--- config.mk ---
export PLATFORM = ihp-sg13g2
export DESIGN_NAME = ram_dual_clear
export DESIGN_NICKNAME = d
export VERILOG_FILES = /design/src/rtl/ram_dual_clear.sv
export SDC_FILE = /design/constraint.sdc
export NUM_CORES = 1
export LEC_CHECK = 0
export BUFFER_PORTS_ARGS = -buffer_cell sg13g2_buf_2
export CAP_MARGIN = 25
export CORE_MARGIN = 17
export CORE_UTILIZATION = 45
export CTS_BUF_LIST = sg13g2_buf_4
export CTS_CLUSTER_SIZE = 8
export DETAILED_ROUTE_END_ITERATION = 16
export PLACE_DENSITY_LB_ADDON = 0.1
export SYNTH_ARGS = -nofsm -noshare
export SYNTH_HDL_FRONTEND = slang
export SYNTH_SLANG_ARGS = --single-unit
export TNS_END_PERCENT = 5
--- constraint.sdc ---
create_clock -name clock -period 1.1 [get_ports clock]
set_input_delay 0.055 -clock clock [delete_from_list [all_inputs] [get_ports clock]]
set_output_delay 0.055 -clock clock [all_outputs]
set_load 0.01 [all_outputs]
--- src/rtl/ram_dual_clear.sv ---
// ram_dual_clear
//   RAM with a single write port and READ_PORTS independent registered read
//   ports. A built-in clear sweep writes CLEAR_VALUE to every location after
//   reset release and whenever `clear` is sampled in READY. The array itself
//   has no reset; the sweep is what guarantees defined contents.
//
// Parameters
//   ADDRESS_BITS  address width, depth = 2**ADDRESS_BITS
//   DATA_BITS     word width
//   READ_PORTS    number of read ports (>= 1)
//   CLEAR_VALUE   word written by the sweep
//
// Ports
//   clock        rising-edge clock
//   reset        asynchronous, active-low
//   write        write strobe (READY only)
//   address_in   write address
//   data_in      write data
//   clear        request a full clear sweep (READY only)
//   read         per-port read strobe (READY only)
//   address_out  packed read addresses, port i at [i*ADDRESS_BITS +: ADDRESS_BITS]
//   data_out     packed registered read data, port i at [i*DATA_BITS +: DATA_BITS]
//   valid_out    per-port data_out valid, high for one cycle per accepted read
//   busy         clear sweep in progress; this is the FSM state bit itself
//                (1 = CLEAR, 0 = READY), so it doubles as the state debug view
//
// Handshake: there is no back-pressure. A read strobe in READY is always
// accepted and its data appears with valid_out one edge later; strobes while
// busy=1 (or in the cycle `clear` is asserted) are dropped.
//
// Build option
//   RAM_DUAL_CLEAR_BYPASS_EN  defined: a read hitting the address being
//   written in the same cycle returns data_in (write-first). Undefined: it
//   returns the previous contents (read-first).

module ram_dual_clear #(
  parameter int                   ADDRESS_BITS = 4,
  parameter int                   DATA_BITS    = 8,
  parameter int                   READ_PORTS   = 2,
  parameter logic [DATA_BITS-1:0] CLEAR_VALUE  = '0
) (
  input  logic                               clock,
  input  logic                               reset,
  input  logic                               write,
  input  logic [ADDRESS_BITS-1:0]            address_in,
  input  logic [DATA_BITS-1:0]               data_in,
  input  logic                               clear,
  input  logic [READ_PORTS-1:0]              read,
  input  logic [READ_PORTS*ADDRESS_BITS-1:0] address_out,
  output logic [READ_PORTS*DATA_BITS-1:0]    data_out,
  output logic [READ_PORTS-1:0]              valid_out,
  output logic                               busy
);

  localparam int                      DEPTH     = 1 << ADDRESS_BITS;
  localparam logic [ADDRESS_BITS-1:0] LAST_ADDR = ADDRESS_BITS'(DEPTH - 1);

  typedef enum logic {
    READY = 1'b0,
    CLEAR = 1'b1
  } state_t;

  state_t                  state;
  state_t                  state_next;
  logic [ADDRESS_BITS-1:0] counter;
  logic [DATA_BITS-1:0]    mem [DEPTH];

  logic                    user_we;
  logic                    mem_we;
  logic [ADDRESS_BITS-1:0] mem_waddr;
  logic [DATA_BITS-1:0]    mem_wdata;
  logic [READ_PORTS-1:0]   rd_en;
  logic [DATA_BITS-1:0]    rd_word [READ_PORTS];

  // State register
  always_ff @(posedge clock or negedge reset) begin
    if (!reset) begin
      state <= CLEAR;
    end else begin
      state <= state_next;
    end
  end

  // Next-state logic
  always_comb begin
    state_next = state;
    if (state == CLEAR) begin
      if (counter == LAST_ADDR) begin
        state_next = READY;
      end
    end else begin
      if (clear) begin
        state_next = CLEAR;
      end
    end
  end

  // Output / datapath-control logic
  always_comb begin
    user_we   = 1'b0;
    mem_we    = 1'b0;
    mem_waddr = address_in;
    mem_wdata = data_in;
    rd_en     = '0;
    if (state == CLEAR) begin
      mem_we    = 1'b1;
      mem_waddr = counter;
      mem_wdata = CLEAR_VALUE;
    end else begin
      // A clear request wins over any access issued in the same cycle.
      user_we = write && !clear;
      mem_we  = user_we;
      rd_en   = clear ? '0 : read;
    end
  end

  assign busy = (state == CLEAR);

  // Sweep counter: advances on every CLEAR edge and wraps back to 0 on the
  // final address, so it is already 0 when the next sweep starts.
  always_ff @(posedge clock or negedge reset) begin
    if (!reset) begin
      counter <= '0;
    end else if (state == CLEAR) begin
      counter <= counter + 1'b1;
    end else if (clear) begin
      counter <= '0;
    end
  end

  // Storage array, intentionally without reset.
  always_ff @(posedge clock) begin
    if (mem_we) begin
      mem[mem_waddr] <= mem_wdata;
    end
  end

  // Per-port read word, with optional same-cycle write forwarding.
  always_comb begin
    for (int i = 0; i < READ_PORTS; i++) begin
      rd_word[i] = mem[address_out[i*ADDRESS_BITS +: ADDRESS_BITS]];
`ifdef RAM_DUAL_CLEAR_BYPASS_EN
      if (user_we && (address_in == address_out[i*ADDRESS_BITS +: ADDRESS_BITS])) begin
        rd_word[i] = data_in;
      end
`endif
    end
  end

  // Registered read ports: data holds when a port is not read.
  always_ff @(posedge clock or negedge reset) begin
    if (!reset) begin
      data_out  <= '0;
      valid_out <= '0;
    end else begin
      valid_out <= rd_en;
      for (int i = 0; i < READ_PORTS; i++) begin
        if (rd_en[i]) begin
          data_out[i*DATA_BITS +: DATA_BITS] <= rd_word[i];
        end
      end
    end
  end

endmodule

==> key figures, run 1 <==
Synthesis
  • Most used DFF post-synth: dfrbpq_1
  • Sequential area share after synthesis: 0.504
  • Proportion of netlist area held by the largest area contributor: 0.504
  • Synth top area cells: dfrbpq_1, mux2_1, mux4_1
  • Distinct cells, synth: 27
  • Most repeated cell in the gate-level netlist after synthesis: mux2_1
  • Cells after synthesis: 587
  • Warnings, synthesis: 1
  • Commonest cells in the synthesized netlist: mux2_1, dfrbpq_1, mux4_1, o21ai_1, buf_4
  • Library cell with the largest summed area after synthesis: dfrbpq_1
  • Synthesized area divided by synthesized cell count: 25.0 um^2
  • Area of the mapped netlist: 0.0147 mm^2
  • Number of flip-flops and latches in the synthesized netlist: 151

Critical path
  • Capture instance of the worst register-to-register path: mem[12][6]$_DFFE_PP_
  • Crit Path Max Fanout: 8
  • Required time of the critical path: 1370 ps
  • Kind of capture point of the worst setup path: flop
  • Launching element type of the critical path: flop
  • R2R setup slack: -100 ps
  • Critical path destination: mem[12][6]$_DFFE_PP_
  • Reg2reg path depth: 6
  • Reg-to-reg startpoint: busy$_DFF_PN1_
  • Worst setup path startpoint: busy$_DFF_PN1_
  • Start-to-end type of the worst setup path: flop to flop
  • Arrival @ worst endpoint: 1470 ps

Timing
  • Smallest hold slack: 40.8 ps
  • Final Hold Fails: 0
  • Min Clock Period, post-route: 1200 ps
  • Worst slew margin: 0.897
  • Setup repair after global routing missed its margin: true
  • Pins over their fanout limit: 1
  • Top achievable clock speed: 831 MHz
  • Slack of the critical path: -104 ps
  • Worst-margin pin slew: 258 ps
  • Setup violation total in the final timing report: 129
  • Worst Clk Skew: 13.8 ps
  • Final-report max-slew violation count: 0
  • Fraction of the cycle the final worst path needs: 1.09

Routing
  • DRC Markers: 0
  • Total via count after detailed routing: 5519
  • DR iter-0 viols: 331
  • Wire length per cell: 35.6 um
  • Total Routed Length: 31.4 mm
  • Per-cell via count in the routed design: 6.25
  • Routed Antenna Nets: 0
  • Router iterations before antenna repair: 4

Power and ir drop
  • Clock share of power: 0.164
  • Switching power total: 4.24 mW
  • Fraction of power consumed by sequential logic: 0.573
  • Cell internal pwr: 14.5 mW
  • Leakage power summed over all cells: 997 nW
  • Worst IR Drop VDD: 9110 uV
  • Combinational cell fraction of total power: 0.263
  • Sw Ratio: 0.226
  • Power per unit of standard cell area: 1060 mW/mm^2

Clock network
  • Library cell used as clock root buffer: buf_4
  • CTS H-tree lvls: 5
  • Total clock sinks: 151
  • Clock-pin slew on the worst setup and hold paths: 40 ps
  • CTS tree: built
  • Clock buffer depth: 3
  • Num CTS Buffers: 49
  • Clock insertion delay at the later pin of the skew report: 400 ps

Placed design
  • Final RePlAce weighted congestion: 0.458
  • Port Buf Inserts: 44
  • Cell count after placement: 814
  • Detail Placement HPWL: 24.0 mm

Global routing
  • GR Overflow Total: 0
  • Number of antenna violations at the first check in global routing: 0
  • Global-route wire length before repair: 46.4 mm
  • Vias in the first global route: 5975
  • Pin count of the biggest net entering global routing: 17
  • Total global-route track usage: 0.0924

Die
  • Floorplan Core Area: 0.0320 mm^2
  • N_taps: 0
  • Placement Rows: 47
  • Floorplan die width: 215 um
  • Initial Util: 0.459
  • Count of pins on the block boundary: 45
  • Floorplan die area: 0.0461 mm^2
  • Die Ht: 215 um

Job
  • Maximum capacitance violations: 0

Run status
  • Outcome: complete, but fails checks
  • Violations in the final reports: fanout limit, setup timing

Finish
  • Synth-to-Final Area Change: 21.0%
  • Final Non-Filler Cells: 883
  • Fraction of layout cells with a size suffix above 1: 0.207
  • Net count of the finished layout: 902
  • Antenna Cells: 0

Min path
  • Worst hold path class: input port to flop
final cells by class:
cell class | instances | area (um^2)
clock buffers | 49 | 711
clock inverters | 9 | 49.0
fillers | 1686 | 14200
inverters | 11 | 61.7
multi-input cells | 359 | 6460
flip-flops and latches | 151 | 7400
tie cells | 128 | 929
repair buffers | 176 | 2150
metal layers:
metal / global-route usage / wire (um)
Metal2: 0.232 / 16800
Metal3: 0.143 / 13600
Metal4: 0.00440 / 1050
Metal5: 0 / 0
worst max-delay path, stage by stage (launching register included):
cell and delay (ps):
dfrbpq_2 210, nand3b_1 140, o21ai_1 150, buf_4 150, nand3_1 150, buf_4 150
mux2_1 140
worst min path at each step:
stage                          start                      to  slack (ps)  depth (start not counted)
after floorplan                reset          busy$_DFF_PN1_         150                          0
after global placement         clear  counter[2]$_DFFE_PN0P_         280                          3
after detailed placement       clear  counter[2]$_DFFE_PN0P_         290                          3
after CTS                 data_in[7]     mem[4][7]$_DFFE_PP_          10                          3
after global routing      data_in[2]    mem[12][2]$_DFFE_PP_          10                          4
final                     data_in[5]     mem[3][5]$_DFFE_PP_          40                          4
registers in the layout (all words and copies together) (netlist names):
signal / count
mem: 128
data_out: 16
counter: 4
valid_out: 2
busy: 1
cells by family after synthesis:
| group | Yosys count | share of synthesized area |
|---|---|---|
| multiplexers | 222 | 0.352 |
| flip-flops | 151 | 0.504 |
| AND/OR/NAND/NOR | 85 | 0.0524 |
| buffers and inverters | 76 | 0.0557 |
| AO/OA/AOI/OAI | 51 | 0.0345 |
| XOR/XNOR | 1 | 0.000989 |
| other | 1 | 0.000494 |
timing repair:
action,CTS,global route
pin swaps,12,6
endpoints found under the hold margin,13,4
hold buffers,5,3
setup endpoints to repair,136,143
resized for setup,13,4
setup buffers,5,1
through the flow:
| step | total power [mW] | utilization | setup TNS [ps] | cell area (um^2) | worst slack [ps] |
|---|---|---|---|---|---|
| after floorplan | 14.1 | - | 0 | 15600 | 82.2 |
| after global placement | 15.5 | 0.524 | -3900 | 16700 | -130 |
| after detailed placement | 15.6 | 0.524 | -9220 | 16700 | -167 |
| after CTS | 18.7 | 0.553 | -5430 | 17700 | -85.9 |
| after global routing | 19.6 | 0.555 | -16260 | 17800 | -174 |
| final | 18.8 | 0.555 | -7000 | 17800 | -104 |
power by group through the flow:
stage / clock network (mW) / logic, mW / registers, mW
after CTS: 3.10 / 4.89 / 10.8
final: 3.08 / 4.93 / 10.7
after detailed placement: 0 / 4.75 / 10.9
after global placement: 0 / 4.70 / 10.8
after global routing: 3.37 / 5.27 / 10.9
after floorplan: 0 / 3.62 / 10.5
placed cells by master, fill, tap and decap left out, types with 4 or more instances in the layout:
cell	instances
mux4_1	57
tiehi	128
nand3b_1	7
dfrbpq_1	150
nand2_1	11
buf_8	18
nor2_1	11
o21ai_1	33
buf_2	74
nor2b_1	7
nand3_1	22
mux2_1	165
inv_1	19
buf_4	79
buf_1	42
nand2b_1	5
buf_16	4
a22oi_1	13
dlygate4sd3_1	8
and2_1	9
No activity file was read; power rests on OpenSTA's default activity.
==> inputs of run 2 (changes only) <==
--- a/config.mk
+++ b/config.mk
@@ -16,4 +16,4 @@
 export SYNTH_ARGS = -nofsm -noshare
 export SYNTH_HDL_FRONTEND = slang
 export SYNTH_SLANG_ARGS = --single-unit
-export TNS_END_PERCENT = 5
+export TNS_END_PERCENT = 50
==> run 2 against run 1 <==
Compared with the run above: the flow still finishes with violations (fanout limit, setup timing); clock skew about the same; routed wire length increased by 0.64%; cell count grew 0.34%; first-iteration DRC count rose by 7.9%; critical path depth grew 2; critical endpoint is now mem[5][2]$_DFFE_PP_.
==> key figures, run 2 (synthesis results as in run 1) <==
Finish
  • Highest-count cells in the layout ignoring fill and taps: mux2_1, dfrbpq_1, tiehi
  • Antenna Cells: 0 (unchanged)
  • Synth-to-Final Area Change: 21.8%
  • Largest reg by FF count: mem
  • Fraction of layout cells with a size suffix above 1: 0.210 (+0.00268)
  • Most common cell after layout, fill and taps aside: mux2_1
  • Net count of the finished layout: 905 (+0.33%)
  • Largest registers ranked by flip-flop count: mem (128), data_out (16), counter (4)
  • Largest register FFs: 128 (unchanged)

Critical path
  • Reg2reg path depth: 8 (+2)
  • Crit Path Max Fanout: 8 (unchanged)
  • Kind of capture point of the worst setup path: flop
  • Reg-to-reg startpoint: busy$_DFF_PN1_
  • Start-to-end type of the worst setup path: flop to flop
  • Launching element type of the critical path: flop
  • Arrival @ worst endpoint: 1540 ps (+70 ps)
  • Required time of the critical path: 1380 ps (about the same)
  • R2R setup slack: -160 ps (-60 ps)
  • Capture instance of the worst register-to-register path: mem[5][2]$_DFFE_PP_

Timing
  • Slack of the critical path: -160 ps (-55.9 ps)
  • Pins over their fanout limit: 1 (unchanged)
  • Fraction of the cycle the final worst path needs: 1.15 (+0.0508)
  • Min Clock Period, post-route: 1260 ps (+55.9 ps)
  • Final Hold Fails: 0 (unchanged)
  • Worst Clk Skew: 13.5 ps (-0.327 ps)
  • Final-report max-slew violation count: 0 (unchanged)
  • Setup repair after global routing missed its margin: true
  • Worst-margin pin slew: 257 ps (-0.397 ps)
  • Setup violation total in the final timing report: 133 (+3.1%)
  • Top achievable clock speed: 794 MHz (-4.4%)
  • Smallest hold slack: 43.6 ps (+2.81 ps)
  • Worst slew margin: 0.897 (about the same)

Clock network
  • Library cell used as clock root buffer: buf_4
  • Total clock sinks: 151 (unchanged)
  • Clock buffer depth: 3 (unchanged)
  • Clock insertion delay at the later pin of the skew report: 400 ps (about the same)
  • Num CTS Buffers: 49 (unchanged)
  • CTS tree: built
  • CTS H-tree lvls: 5 (unchanged)
  • Clock-pin slew on the worst setup and hold paths: 40 ps (about the same)

Global routing
  • Number of antenna violations at the first check in global routing: 0 (unchanged)
  • Total global-route track usage: 0.0929 (+0.000508)
  • GR Overflow Total: 0 (unchanged)
  • Pin count of the biggest net entering global routing: 17 (unchanged)
  • Global-route wire length before repair: 46.6 mm (+0.45%)
  • Vias in the first global route: 5995 (+0.33%)

Die
  • Initial Util: 0.459 (unchanged)
  • Count of pins on the block boundary: 45 (unchanged)
  • Placement Rows: 47 (unchanged)
  • N_taps: 0 (unchanged)
  • Floorplan die width: 215 um (unchanged)
  • Die Ht: 215 um (unchanged)
  • Floorplan Core Area: 0.0320 mm^2 (unchanged)
  • Floorplan die area: 0.0461 mm^2 (unchanged)

Job
  • Maximum capacitance violations: 0 (unchanged)

Placed design
  • Final RePlAce weighted congestion: 0.458 (unchanged)
  • Port Buf Inserts: 44 (unchanged)
  • Worst slack at placement: -167 ps (unchanged)
  • Detail Placement HPWL: 24.0 mm (unchanged)

Run status
  • Violations in the final reports: fanout limit, setup timing
  • Outcome: complete, but fails checks

Power and ir drop
  • Worst IR Drop VDD: 8900 uV (-2.2%)
  • Power per unit of standard cell area: 1050 mW/mm^2 (-0.12%)
  • Leakage power summed over all cells: 994 nW (-0.38%)

Routing
  • DRC Markers: 0 (unchanged)
  • Per-cell via count in the routed design: 6.27 (+0.24%)
  • DR iter-0 viols: 357 (+7.9%)
  • Routed Antenna Nets: 0 (unchanged)
  • Router iterations before antenna repair: 4 (unchanged)
  • Wire length per cell: 35.7 um (+0.30%)
  • Total via count after detailed routing: 5551 (+0.58%)
  • Total Routed Length: 31.6 mm (+0.64%)

Min path
  • Hold Crit Start: data_in[5]
  • Worst hold path class: input port to flop
  • Cell count of the worst hold path: 4 (unchanged)
  • WHS Endpoint: mem[3][5]$_DFFE_PP_
-- run 2: worst max path at each step --
stage	from	end	cells past startpoint
global route	busy$_DFF_PN1_	mem[5][2]$_DFFE_PP_	8
global placement	busy$_DFF_PN1_	mem[13][6]$_DFFE_PP_	6
detailed placement	busy$_DFF_PN1_	mem[8][6]$_DFFE_PP_	6
CTS	busy$_DFF_PN1_	mem[0][5]$_DFFE_PP_	6
floorplan	busy$_DFF_PN1_	mem[10][0]$_DFFE_PP_	7
finish	busy$_DFF_PN1_	mem[5][2]$_DFFE_PP_	8
-- run 2: final cells by class --
class | instances | area, um^2
Timing Repair Buffer | 179 | 2260
Multi-Input combinational cell | 359 | 6460
Inverter | 11 | 61.7
Fill cell | 1679 | 14100
Clock inverter | 9 | 49.0
Clock buffer | 49 | 711
Sequential cell | 151 | 7400
Tie cell | 128 | 929
-- run 2: worst max-delay path, cell delays in order (launching register included) --
cell and delay (ps):
dfrbpq_2 220, nand3b_1 120, buf_1 100, o21ai_1 110
buf_4 140, nand3_1 100, buf_2 120, buf_4 100
mux2_1 140
-- run 2: metrics by stage --
step	std cells	utilization	setup TNS, ps	cell area, um^2	power (mW)
after CTS	880	0.555	-5430	17700	18.8
after global placement	814	0.524	-3900	16700	15.5
after detailed placement	814	0.524	-9220	16700	15.6
after global routing	886	0.559	-20180	17900	19.6
final	886	0.559	-10320	17900	18.9
after floorplan	714	-	0	15600	14.1
-- run 2: repair_timing --
action | CTS | global route
endpoints found under the setup margin | 136 | 144
setup buffers | 6 | 3
hold buffers | 5 | 3
resized for setup | 16 | 9
hold endpoints to repair | 13 | 4
pin swaps | 12 | 6
gates cloned | 0 | 0
-- run 2: routing by layer --
metal | track usage | vias to the layer above | wire [um]
Metal5 | 0 | - | 0
Metal4 | 0.00622 | 0 | 1030
Metal3 | 0.143 | 144 | 13600
Metal2 | 0.232 | 2579 | 17000
Metal1 | - | 2828 | -
-- run 2: report_power, final --
group | internal, mW | total, mW | switching, mW
Combinational | 3.07 | 5.02 | 1.95
Clock | 1.65 | 3.08 | 1.43
Sequential | 9.87 | 10.8 | 0.888
==> inputs of run 3 (changes only) <==
--- a/config.mk
+++ b/config.mk
@@ -13,6 +13,7 @@
 export CTS_CLUSTER_SIZE = 8
 export DETAILED_ROUTE_END_ITERATION = 16
 export PLACE_DENSITY_LB_ADDON = 0.1
+export REMOVE_ABC_BUFFERS = 1
 export SYNTH_ARGS = -nofsm -noshare
 export SYNTH_HDL_FRONTEND = slang
 export SYNTH_SLANG_ARGS = --single-unit
==> run 3 against run 2 <==
Compared with the run above: the run still ends with fanout limit, setup timing unresolved; combinational power about the same; highest routed layer unchanged; setup slack better by 16 ps; routed wire length rose by 0.48%.
==> key figures, run 3 (synthesis results as in run 1) <==
Run status
  • Outcome: complete, but fails checks
  • Violations in the final reports: fanout limit, setup timing

Global routing
  • Metal2 Use GR: 0.227 (-0.00498)
  • Metal3 demand-to-capacity share in global routing: 0.157 (+0.0141)
  • Pin count of the biggest net entering global routing: 17 (unchanged)
  • Number of antenna violations at the first check in global routing: 0 (unchanged)
  • GR Util Metal4: 0 (-0.00622)
  • Vias in the first global route: 6048 (+0.88%)
  • Global-route wire length before repair: 47.3 mm (+1.6%)
  • GR Overflow Total: 0 (unchanged)
  • Total global-route track usage: 0.0944 (+0.00148)
  • GRT busiest layer: Metal2

Clock network
  • Library cell used as clock root buffer: buf_4
  • Clock insertion delay at the later pin of the skew report: 390 ps (about the same)
  • CTS H-tree lvls: 5 (unchanged)
  • CTS tree: built
  • Clock-pin slew on the worst setup and hold paths: 40 ps (about the same)
  • Clock buffer depth: 3 (unchanged)
  • Num CTS Buffers: 49 (unchanged)
  • Total clock sinks: 151 (unchanged)

Job
  • Maximum capacitance violations: 0 (unchanged)

Finish
  • Highest-count cells in the layout ignoring fill and taps: mux2_1, dfrbpq_1, tiehi
  • Final Non-Filler Cells: 893 (+0.79%)
  • Antenna Cells: 0 (unchanged)
  • Largest reg by FF count: mem
  • Largest register FFs: 128 (unchanged)
  • Synth-to-Final Area Change: 21.9% (about the same)
  • Most common cell after layout, fill and taps aside: mux2_1
  • Largest registers ranked by flip-flop count: mem (128), data_out (16), counter (4)
  • Layout Utilization: 0.559 (about the same)
  • Final standard cell area without fillers: 0.0179 mm^2 (about the same)
  • Fraction of layout cells with a size suffix above 1: 0.215 (+0.00507)
  • Net count of the finished layout: 912 (+0.77%)

Critical path
  • Launching element type of the critical path: flop
  • Required time of the critical path: 1370 ps (about the same)
  • Crit Path Max Fanout: 8 (unchanged)
  • Kind of capture point of the worst setup path: flop
  • Start-to-end type of the worst setup path: flop to flop
  • Arrival @ worst endpoint: 1510 ps (-30 ps)
  • R2R setup slack: -140 ps (+20 ps)

Timing
  • Top achievable clock speed: 804 MHz (+1.3%)
  • Worst slew margin: 0.908 (+0.0109)
  • Min Clock Period, post-route: 1240 ps (-15.9 ps)
  • Total Neg Setup Slack: -10310 ps (+4.50 ps)
  • Worst Clk Skew: 9.73 ps (-3.78 ps)
  • Fraction of the cycle the final worst path needs: 1.13 (-0.0144)
  • Final-report max-slew violation count: 0 (unchanged)
  • Setup violation total in the final timing report: 135 (+1.5%)
  • Slack of the critical path: -144 ps (+15.9 ps)
  • Setup repair after global routing missed its margin: true
  • Final Hold Fails: 0 (unchanged)
  • Pins over their fanout limit: 1 (unchanged)
  • Worst-margin pin slew: 230 ps (-27.3 ps)

Die
  • Placement Rows: 47 (unchanged)
  • Die Ht: 215 um (unchanged)
  • Floorplan die area: 0.0461 mm^2 (unchanged)
  • Count of pins on the block boundary: 45 (unchanged)
  • Floorplan Core Area: 0.0320 mm^2 (unchanged)
  • Initial Util: 0.459 (unchanged)
  • N_taps: 0 (unchanged)
  • Floorplan die width: 215 um (unchanged)

Routing
  • Routed Antenna Nets: 0 (unchanged)
  • Wire length per cell: 35.6 um (-0.30%)
  • Total via count after detailed routing: 5461 (-1.6%)
  • Per-cell via count in the routed design: 6.12 (-2.4%)
  • DRC Markers: 0 (unchanged)
  • DR iter-0 viols: 250 (-30%)
  • Router iterations before antenna repair: 5 (+1)
  • Total Routed Length: 31.8 mm (+0.48%)

Placed design
  • Cell count after placement: 818 (+0.49%)
  • Port Buf Inserts: 44 (unchanged)
  • Total cell area at the placement stage: 0.0168 mm^2 (+0.12%)
  • Final RePlAce weighted congestion: 0.483 (+5.6%)
  • Detail Placement HPWL: 24.7 mm (+2.6%)
  • Worst slack at placement: -160 ps (+6.62 ps)

Power and ir drop
  • Worst IR Drop VDD: 11900 uV (+34%)
  • Leakage power summed over all cells: 999 nW (+0.53%)
  • Power per unit of standard cell area: 1060 mW/mm^2 (about the same)

Min path
  • Worst hold path class: input port to flop
## run 3: cell count changes in the layout (fill, tap and decap cells not counted), sizes merged
| cell | previous run | this run |
|---|---|---|
| dlygate4sd3 | 8 | 10 |
| buf | 220 | 225 |
## run 3: through the flow
step                total power [mW]  hold WS, ps
floorplan                       13.6          152
global placement                15.6          287
detailed placement              15.7          285
CTS                             18.9         5.06
global route                    19.7         10.9
finish                          18.9         56.3
## run 3: timing repair
item / CTS / global route
endpoints found under the hold margin: 12 / 6
gates resized for setup: 20 / 6
setup buffers: 5 / 2
pin swaps: 12 / 6
hold buffers: 7 / 3
endpoints found under the setup margin: 140 / 144
## run 3: worst paths after layout
path / start / end / depth (start not counted)
setup / recovery: busy$_DFF_PN1_ / mem[2][6]$_DFFE_PP_ / 6
hold / removal: data_in[1] / mem[13][1]$_DFFE_PP_ / 4
setup reg to reg: busy$_DFF_PN1_ / mem[2][6]$_DFFE_PP_ / 6
hold reg to reg: data_out[10]$_DFFE_PN0P_ / data_out[10]$_DFFE_PN0P_ / 2
max in group asynchronous: reset / data_out[15]$_DFFE_PN0P_ / 3
min in group asynchronous: reset / data_out[6]$_DFFE_PN0P_ / 2
## run 3: final cells by class
| cell class | count | area, um^2 |
|---|---|---|
| clock buffers | 49 | 711 |
| clock inverters | 9 | 49.0 |
| fillers | 1647 | 14100 |
| inverters | 11 | 63.5 |
| multi-input cells | 359 | 6480 |
| flip-flops and latches | 151 | 7400 |
| tie cells | 128 | 929 |
| repair buffers | 186 | 2260 |
## run 3: routing by layer
metal	part of all wire	routed length, um	vias to the layer above
Metal5	0	0	-
Metal3	0.46	14700	73
Metal1	-	-	2835
Metal2	0.51	16300	2553
Metal4	0.024	759	0
## run 3: power breakdown
part	internal, mW	switching [mW]
registers	9.87	0.906
logic	3.07	1.95
clock network	1.65	1.44
total	14.6	4.29
## run 3: worst max-delay path, cell delays in order (launching register included)
cell      delay, ps
dfrbpq_2        210
nand3b_1        110
o21ai_1         210
buf_8           140
nand3_1         170
buf_8           150
mux2_1          130
